===== src/rtl/sc_config_scheduler.sv =====
// Double-buffered scanconverter configuration: eight shadow words written by software,
// copied to the active outputs on a vsync falling edge, on request, or after a timeout.
//
// state   | meaning
// IDLE    | shadow writable, no commit outstanding
// PENDING | commit accepted, shadow frozen, waiting for vsync / apply_now / timeout
module sc_config_scheduler #(
  parameter logic [23:0] TIMEOUT_CYCLES = 24'd4000000
) (
  input  logic        PCLK_i,
  input  logic        reset_i,
  input  logic        cfg_wr_i,
  input  logic [2:0]  cfg_addr_i,
  input  logic [31:0] cfg_wdata_i,
  output logic [31:0] cfg_rdata_o,
  input  logic        commit_req_i,
  input  logic        apply_now_i,
  input  logic        VSYNC_i,
  output logic [31:0] hv_out_config_o,
  output logic [31:0] hv_out_config2_o,
  output logic [31:0] hv_out_config3_o,
  output logic [31:0] xy_out_config_o,
  output logic [31:0] xy_out_config2_o,
  output logic [31:0] misc_config_o,
  output logic [31:0] sl_config_o,
  output logic [31:0] sl_config2_o,
  output logic        commit_pending_o,
  output logic        commit_ack_o,
  output logic        timeout_o,
  output logic        wr_err_o
);

  typedef enum logic {IDLE, PENDING} state_t;

  localparam logic [23:0] TO_LAST = TIMEOUT_CYCLES - 24'd1;

  state_t      state, state_nxt;
  logic [31:0] shadow     [8];
  logic [31:0] shadow_nxt [8];
  logic [31:0] active     [8];
  logic [23:0] to_cnt;
  logic        vs_prev;
  logic        sync_arm;
  logic        sync_edge;
  logic        shadow_we;
  logic        apply;
  logic        forced;

  // sync_arm masks the first edge after reset so a vsync already low is not seen as falling
  assign sync_edge = sync_arm & vs_prev & ~VSYNC_i;
  assign shadow_we = (state == IDLE) & cfg_wr_i;

  always_comb begin
    for (int i = 0; i < 8; i++) shadow_nxt[i] = shadow[i];
    if (shadow_we) shadow_nxt[cfg_addr_i] = cfg_wdata_i;
  end

  always_ff @(posedge PCLK_i or posedge reset_i) begin
    if (reset_i) state <= IDLE;
    else         state <= state_nxt;
  end

  always_comb begin
    state_nxt = state;
    apply     = 1'b0;
    forced    = 1'b0;
    case (state)
      IDLE: begin
        if (commit_req_i) begin
          if (apply_now_i) apply     = 1'b1;
          else             state_nxt = PENDING;
        end
      end
      PENDING: begin
        if (sync_edge || apply_now_i) begin
          apply     = 1'b1;
          state_nxt = IDLE;
        end else if (to_cnt == TO_LAST) begin
          apply     = 1'b1;
          forced    = 1'b1;
          state_nxt = IDLE;
        end
      end
      default: state_nxt = IDLE;
    endcase
  end

  always_ff @(posedge PCLK_i or posedge reset_i) begin
    if (reset_i) begin
      for (int i = 0; i < 8; i++) begin
        shadow[i] <= '0;
        active[i] <= '0;
      end
      to_cnt       <= '0;
      vs_prev      <= 1'b1;
      sync_arm     <= 1'b0;
      commit_ack_o <= 1'b0;
      timeout_o    <= 1'b0;
      wr_err_o     <= 1'b0;
    end else begin
      for (int i = 0; i < 8; i++) shadow[i] <= shadow_nxt[i];
      if (apply) begin
        for (int i = 0; i < 8; i++) active[i] <= shadow_nxt[i];
      end
      // counter runs only while pending; IDLE holds it at zero so each commit starts fresh
      to_cnt       <= (state == PENDING) ? to_cnt + 24'd1 : 24'd0;
      vs_prev      <= VSYNC_i;
      sync_arm     <= 1'b1;
      commit_ack_o <= apply;
      timeout_o    <= forced;
      wr_err_o     <= (state == PENDING) & cfg_wr_i;
    end
  end

  assign cfg_rdata_o      = shadow[cfg_addr_i];
  assign commit_pending_o = (state == PENDING);

  assign hv_out_config_o  = active[0];
  assign hv_out_config2_o = active[1];
  assign hv_out_config3_o = active[2];
  assign xy_out_config_o  = active[3];
  assign xy_out_config2_o = active[4];
  assign misc_config_o    = active[5];
  assign sl_config_o      = active[6];
  assign sl_config2_o     = active[7];

endmodule

===== config.mk =====
export PLATFORM = ihp-sg13g2
export DESIGN_NAME = sc_config_scheduler
export DESIGN_NICKNAME = d
export VERILOG_FILES = /design/src/rtl/sc_config_scheduler.sv
export SDC_FILE = /design/constraint.sdc
export NUM_CORES = 1
export LEC_CHECK = 0
export ABC_AREA = 0
export BUFFER_PORTS_ARGS = -buffer_cell sg13g2_buf_2
export CORE_MARGIN = 17
export CORE_UTILIZATION = 58
export CTS_BUF_LIST = sg13g2_buf_2 sg13g2_buf_4 sg13g2_buf_8
export CTS_CLUSTER_SIZE = 7
export DETAILED_ROUTE_END_ITERATION = 10
export PLACE_DENSITY_LB_ADDON = 0.12
export SYNTH_ARGS = -nofsm -noshare
export SYNTH_HDL_FRONTEND = slang
export SYNTH_SLANG_ARGS = --single-unit

===== constraint.sdc =====
create_clock -name PCLK_i -period 13.2 [get_ports PCLK_i]
set_input_delay 1.98 -clock PCLK_i [delete_from_list [all_inputs] [get_ports PCLK_i]]
set_output_delay 1.98 -clock PCLK_i [all_outputs]
set_load 0.02 [all_outputs]

After elaboration in Yosys (flattened, before gate mapping). Index checks and enable logic that the tools add are counted.

Multiplexer cells: 20. Equal/unequal tests: 1. $add $sub $neg: 1. Bitwise logic cells: 7. Order comparisons: 2. Reduce and logical (&&, ||, !) cells: 2.

Operators with widths (number): $bwmux 256 (1); $mux 256 (1); $bmux 32 s3 (1); $demux 32 s3 (1); $mux 32 (3); $add 24x1->24 const B (1); $eq 24x22->1 const B (1); $mux 24 (1); $mux 1 (10); $and 1x1->1 (4); $ge 4x4->1 const B (1); $lt 4x1->1 const B (1); $not 3->4 (1); $pmux 1 s2 (2); $not 1->1 (2); $logic_and 1x1->1 (1); $logic_or 1x1->1 (1).

Bits of input ports: 41. Register bits after elaboration: 542. Output and inout bits: 292.

Longest topological paths before layout. Gate-level depths: netlist (run 1).

Depth in word-level cells: 7. Depth in mapped cells: 10. Mapped depth without buffers: 5.

Worst setup path before layout (run 1). OpenSTA, ideal clock, no wires.

Path kind: input-to-output. From: input port cfg_addr_i[2]. To: output port cfg_rdata_o[0]. Path buffers: 3. Path slack: 8.238 ns. Arrival: 2.982 ns. Stages: 5. Cells stage by stage: buf_4 -> buf_1 -> buf_1 -> mux4_1 -> mux2_1.

Word-level cells in the longest chain between the ends: 4.

Ends and longest elaborated chain: from (decl) (RTL line 13) `input logic [2:0] cfg_addr_i,`; $not 3->4 (not written as such) (RTL line 115) `assign cfg_rdata_o = shadow[cfg_addr_i];`; $bmux 32 s3 (RTL line 115); $mux 32 (not written as such) (2 in series) (RTL line 115); to (decl) (RTL line 15) `output logic [31:0] cfg_rdata_o,`.

No other way between the ends. The select of a mux whose other input is x is not followed.

Worst setup path in the final report (run 1).
From: input port cfg_addr_i[1]. To: output port cfg_rdata_o[19].

Same word-level chain as after synthesis.

==> results_dict.tcl, run 1 <==
set metrics [dict create \
    status "finished with violations" \
    failed_checks "fanout limit" \
    max-vdd-ir-drop_uv 1890 \
    maxSlewHeadroom_pct 58.6 \
    metal4_usage_pct 0.448 \
    first_pass_iters 5 \
    grt_pass1_wl_um 128000 \
    initial_utilization_pct 59.1 \
    drtIter0Drc 635 \
    fp.dieArea_um2 91900 \
    synth-seq-area-share_pct 63.2 \
    post-cts-setup-buffer-count 0 \
    critPathMaxFanout 8 \
    viasPerCell 6.93 \
    root_buffer "buf_8" \
    worst_setup_path_end_kind "primary output" \
    clock_sinks 542 \
    maxSlewViolCount 0 \
    gp_congestion 0.536 \
    worstPathRequired_ps 11220 \
    synthesis.area_um2 42000 \
    antenna-diode-count 0 \
    arrival_ps 3830 \
    synthCells 1532 \
    worst-setup-path-type "input port to primary output" \
    drc_errors 0 \
    vias 14000 \
    busiest_layer "Metal2" \
    hold_depth 1 \
    postRouteAntennaNets 0 \
    drive_gt1_share_pct 21.5 \
    grt_max_degree 17 \
    worstSetupStartpointType "input port" \
    synth.distinct_cells 32 \
    reg2regPathDepth 11 \
    cts_resized 0 \
    cts_tree "built" \
    syn_area_per_cell_um2 27.4 \
    routed_wl_um 87100 \
    nFillCells 3077 \
    synth_nets 1573 \
    cts-buffers-inserted 95 \
    h-tree-depth 4 \
    synth_seq_cells 542 \
    grt_antenna_before_repair 0 \
    final-setup-viol-count 0 \
    drv_cap 0 \
    hold_violations 0 \
    tightest_slew_ps 1040 \
    finalCriticalPeriod_ps 5810 \
    fin_nets 2057 \
    finalCritPeriodShare_pct 44.1 \
    power_mw 5.13 \
    pin_count 333 \
    metal2_usage_pct 27.6 \
    pwr_density_cell_nw_per_um2 109 \
    hp-class "register to register" \
    max-clock-path-buffers 3 \
    p_leak_nw 1880 \
    clk_latency_ps 350 \
    grt_pass1_vias 15700 \
    cts.clk_slew.worst_paths_ps 30 \
    ys_warn_count 1 \
    area_growth_pct 11.6 \
    rsz0062_at_grt "false" \
    portBuffers 332 \
    grt_use_metal3_pct 21.1 \
    max_clock_freq_ghz 0.172 \
    die_h_um 303 \
    finalClockSkew_ps 7.49 \
    die_w_um 303 \
    drv_fanout 1 \
    grt_overflow 0 \
    hold_buffers 0 \
    synthFlopType "dfrbpq_1" \
    dpl.hpwl_um 66100 \
    rows 70 \
    nWellTaps 0 \
    final.setup.tns_ps 0 \
    wl_per_cell_um 43.2 \
    grtUsageTotal_pct 12.1 \
    whs_ps 314 \
    core_um2 71100 \
]
worst paths after layout:
kind                                   startpoint                   to  slack (ps)
worst max-delay path                cfg_addr_i[1]      cfg_rdata_o[19]        7390
worst min-delay path            misc_config_o[31]    misc_config_o[31]         310
worst max register to register          to_cnt[0]  hv_out_config_o[30]       10310
worst min register to register  misc_config_o[31]    misc_config_o[31]         310
max in group asynchronous                 reset_i   xy_out_config_o[0]        9670
min in group asynchronous                 reset_i     sl_config2_o[23]        2010
critical path, stage by stage:
cell and delay [ps]:
buf_2 110, buf_1 200, inv_1 230, nor2_1 350, buf_1 360, a221oi_1 160
o21ai_1 270, buf_2 180
where the power goes:
part           switching (mW)  internal [mW]
Clock                   0.407          0.540
Sequential              0.216           2.93
Combinational           0.526          0.508
state kept, by name, summed over array words and instances (netlist names), 24 cells and up:
name	count
hv_out_config3_o	32
sl_config2_o	32
xy_out_config_o	32
hv_out_config2_o	32
sl_config_o	32
xy_out_config2_o	32
misc_config_o	32
to_cnt	24
shadow	256
hv_out_config_o	32
cells in the final DEF, fill, tap and decap left out:
cell,n
a21o_1,8
a21oi_1,7
a21oi_2,1
a221oi_1,29
a22oi_1,41
and2_1,30
and3_1,4
and4_1,1
buf_1,204
buf_2,332
buf_8,97
dfrbpq_1,542
inv_1,9
inv_4,1
mux2_1,560
mux4_1,17
nand2_1,14
nand2b_1,7
nand3_1,7
nand4_1,9
nor2_1,16
nor2_2,1
nor2b_1,12
nor3_1,9
nor4_1,3
nor4_2,1
o21ai_1,27
or2_1,4
tiehi,1
xnor2_1,16
xor2_1,7
routing by layer:
| layer | wire, µm | share of wire (%) |
|---|---|---|
| Metal2 | 43300 | 50 |
| Metal3 | 42100 | 48 |
| Metal4 | 1710 | 2.0 |
| Metal5 | 24 | 0.028 |
Yosys cell counts (7+ instances only):
cell	instances	area, µm²
xnor2_1	16	232
inv_1	9	49.0
a221oi_1	29	421
nand4_1	9	98.0
mux4_1	17	648
nand2_1	14	102
buf_2	43	390
nor3_1	9	81.6
nor2_1	16	116
buf_16	12	544
a22oi_1	41	445
xor2_1	7	102
nor2b_1	12	109
nand2b_1	7	63.5
o21ai_1	27	245
buf_1	67	486
dfrbpq_1	542	26600
nand3_1	7	63.5
buf_8	11	259
a21o_1	8	102
mux2_1	560	10200
and2_1	30	272
a21oi_1	7	63.5
buf_4	16	232
per-stage QoR:
step / setup WS [ps] / area (µm²) / util [%] / std cells
after floorplan: 1910 / 42000 / - / 1532
after global placement: 7490 / 44600 / 62.7 / 1919
after detailed placement: 7390 / 44600 / 62.7 / 1919
after CTS: 7380 / 46900 / 65.9 / 2017
after global routing: 7240 / 46900 / 65.9 / 2017
final: 7390 / 46900 / 65.9 / 2017
cells by family after synthesis:
family	synth area share (%)
buf+inv	4.67
mux	25.7
compound gates	3.07
other cells	0.0173
flops	63.2
simple gates	2.55
xor+xnor	0.794
layout make-up:
class / instances / area (µm²) / area share (%)
Sequential cell: 542 / 26600 / 56.6
Multi-Input combinational cell: 831 / 13500 / 28.8
Timing Repair Buffer: 536 / 4490 / 9.58
Clock buffer: 97 / 2290 / 4.88
Inverter: 9 / 49.0 / 0.104
Clock inverter: 1 / 10.9 / 0.0232
Tie cell: 1 / 7.26 / 0.0155
Power figures use the tool's default switching activity.
==> run 2, diff against run 1 <==
--- a/config.mk
+++ b/config.mk
@@ -5,7 +5,7 @@
 export SDC_FILE = /design/constraint.sdc
 export NUM_CORES = 1
 export LEC_CHECK = 0
-export ABC_AREA = 0
+export ABC_AREA = 1
 export BUFFER_PORTS_ARGS = -buffer_cell sg13g2_buf_2
 export CORE_MARGIN = 17
 export CORE_UTILIZATION = 58
==> constraint.sdc (replaced) <==
create_clock -name PCLK_i -period 5.9 [get_ports PCLK_i]
set_input_delay 0.885 -clock PCLK_i [delete_from_list [all_inputs] [get_ports PCLK_i]]
set_output_delay 0.885 -clock PCLK_i [all_outputs]
set_load 0.02 [all_outputs]
==> run 2 against run 1 <==
  * The flow still finishes with violations (fanout limit)
  * Clock-buffer cell count unchanged
  * Clock skew up 4.0 ps
  * Sequential cell count unchanged
  * Power up 110%
  * Worst setup slack worse by 5100 ps
  * Sequential power up 120%
  * Global-route usage up 0.074 points
  * Clock power up 120%
  * Final cell count up 15%
  * Area after synthesis down 5.5%
==> results_dict.tcl, run 2 <==
set metrics [dict create \
    status "finished with violations" \
    failed_checks "fanout limit" \
    worst_setup_path_end_kind "primary output" \
    p_leak_nw 1660 \
    final-setup-viol-count 0 \
    gp_congestion 0.553 \
    regMostFlops "shadow" \
    hold_start "to_cnt[20]" \
    finalCriticalPeriod_ps 3580 \
    vias 15800 \
    fin_nets 2354 \
    synth.distinct_cells 25 \
    layout_common_cells "542 x dfrbpq_1, 333 x buf_2, 256 x mux2_1" \
    clkPwrFrac_pct 19.4 \
    synth-seq-area-share_pct 66.9 \
    multi_input_area_um2 11500 \
    drc_errors 0 \
    hold_buffers 0 \
    worstPathRequired_ps 5020 \
    worstSetupStartpointType "input port" \
    switching_share_pct 22.5 \
    synthCells 1761 \
    synth_seq_cells 542 \
    antenna-diode-count 0 \
    cp_num_buf_inv 6 \
    drv_cap 0 \
    crit_family "buffers and inverters" \
    holdPathEnd "to_cnt[20]" \
    metal3_wirelength_um 38000 \
    crit_chain "buf_2 -> inv_1 -> nor3_1 -> buf_1 -> buf_1 -> buf_1 -> a22oi_1 -> nand4_1 -> buf_2" \
    syn_area_per_cell_um2 22.5 \
    power_mw 10.9 \
    clk_latency_ps 350 \
    p_sw_mw 2.46 \
    nWellTaps 0 \
    yosysMostFrequentCell "dfrbpq_1" \
    max_clock_freq_ghz 0.279 \
    reg2regPathDepth 13 \
    die_w_um 296 \
    hold_violations 0 \
    clock_sinks 542 \
    rows 68 \
    dpl.hpwl_um 64900 \
    routed_wl_um 83800 \
    cts_resized 0 \
    finalCritPeriodShare_pct 60.6 \
    wl_per_cell_um 36.2 \
    hp-class "register to register" \
    drv_fanout 1 \
    hold_depth 2 \
    core_um2 67100 \
    grtUsageTotal_pct 12.2 \
    h-tree-depth 4 \
    arrival_ps 2690 \
    root_buffer "buf_8" \
    maxSlewViolCount 0 \
    drt-metal2-wl_um 43000 \
    nFillCells 3051 \
    final_common_cell "dfrbpq_1" \
    seq_area_um2 26600 \
    viasPerCell 6.81 \
    pwr_density_cell_nw_per_um2 240 \
    maxSlewHeadroom_pct 71.9 \
    cts-buffers-inserted 95 \
    worst-setup-path-type "input port to primary output" \
    ys_warn_count 1 \
    synth_area_leaders "dfrbpq_1 67%, mux2_1 12%, o21ai_1 4.5%" \
    grt_pass1_vias 16500 \
    reg2reg_slack_ps 2940 \
    largest_reg_flops 256 \
    finalClockSkew_ps 11.4 \
    final_util_pct 67.7 \
    crit_path_frequent_cell "buf_1" \
    reg2reg_from "to_cnt[0]" \
    synth_nets 1802 \
    die_h_um 296 \
    yosys.area.top_type "dfrbpq_1" \
    portBuffers 332 \
    drive_gt1_share_pct 18.9 \
    postRouteAntennaNets 0 \
    final.setup.tns_ps 0 \
    power_frac_comb_pct 18.2 \
    dr.max_layer_used "Metal5" \
    r2r_end "misc_config_o[2]" \
    drtIter0Drc 927 \
    critPathMaxFanout 8 \
    max-vdd-ir-drop_uv 3450 \
    pin_count 333 \
    synthesis.area_um2 39700 \
    cts_tree "built" \
    synthTopCellsByCount "542 x dfrbpq_1, 256 x mux2_1, 219 x nand2_1" \
    route.metal4.wl_um 2690 \
    final_cells 2314 \
    grt_overflow 0 \
    grt_max_degree 17 \
    initial_utilization_pct 59.2 \
    area_growth_pct 14.5 \
    rsz0062_at_grt "false" \
    cp_slowest_cell "nor3_1" \
    synthFlopType "dfrbpq_1" \
    post-cts-setup-buffer-count 0 \
    max-clock-path-buffers 3 \
    fp.dieArea_um2 87400 \
    tightest_slew_ps 705 \
    synth_top_area_share_pct 66.9 \
    first_pass_iters 4 \
    cp_slowest_stage_delay_ps 480 \
    internal_power_mw 8.46 \
    grt_antenna_before_repair 0 \
    pwr-share-seq_pct 62.4 \
    cts.clk_slew.worst_paths_ps 30 \
    dp.cells 2216 \
    grt_pass1_wl_um 125000 \
]
run 2: cell count changes after synthesis, sizes merged, moves of 29 or more:
cell / change
nor2: +80
nand2: +206
inv: +56
a221oi: -29
mux2: -304
a22oi: +87
o21ai: +168
a21oi: +59
buf: -35
and2: -29
run 2: worst max path at each step:
stage	startpoint	slack, ps	cells past startpoint	end
2_1_floorplan	reset_i	230	1	commit_ack_o
3_3_place_gp	cfg_addr_i[1]	2390	9	cfg_rdata_o[11]
3_5_place_dp	cfg_addr_i[0]	2350	9	cfg_rdata_o[11]
4_1_cts	cfg_addr_i[0]	2350	9	cfg_rdata_o[11]
5_1_grt	cfg_addr_i[0]	2190	9	cfg_rdata_o[11]
6_report	cfg_addr_i[0]	2320	9	cfg_rdata_o[11]
run 2: cell families after synthesis:
logic type,Yosys count,synth area share (%)
flops,542,66.9
simple gates,393,7.80
compound gates,390,9.48
mux,256,11.7
buf+inv,179,4.12
other cells,1,0.0183
run 2: area by class of cell:
type | count | share of cell area, %
clock buffer | 97 | 5.03
sequential | 542 | 58.4
clock inverter | 1 | 0.0239
inverter | 65 | 0.782
multi-input combinational | 1039 | 25.3
timing repair buffer | 569 | 10.4
tie | 1 | 0.0160
run 2: metrics by stage:
step / worst slack, ps / hold WS [ps] / cell area, µm²
final: 2320 / 285 / 45500
after global routing: 2190 / 300 / 45500
after CTS: 2350 / 284 / 45500
after detailed placement: 2350 / 277 / 43200
after global placement: 2390 / 269 / 43200
after floorplan: 232 / 259 / 39700
run 2: worst register-to-register path: cells and delay by family, from the launching register on:
family | cells | stage delay (ps)
buffers and inverters | 5 | 1230
AND/OR/NAND/NOR | 7 | 1210
flip-flops | 1 | 200
multiplexers | 1 | 200
run 2: per-layer routing:
layer / vias up / track usage (%)
Metal1: 7735 / -
Metal2: 7619 / 29.6
Metal4: 4 / 0.515
Metal5: - / 0
Metal3: 403 / 19.7
run 2: power by group through the flow:
stage	Combinational, mW	Clock [mW]	Sequential [mW]
6_report	1.99	2.12	6.81
5_1_grt	2.15	2.26	6.90
4_1_cts	2.01	2.12	6.82
3_5_place_dp	2.00	0	6.85
3_3_place_gp	1.98	0	6.84
2_1_floorplan	0.852	0	7.15
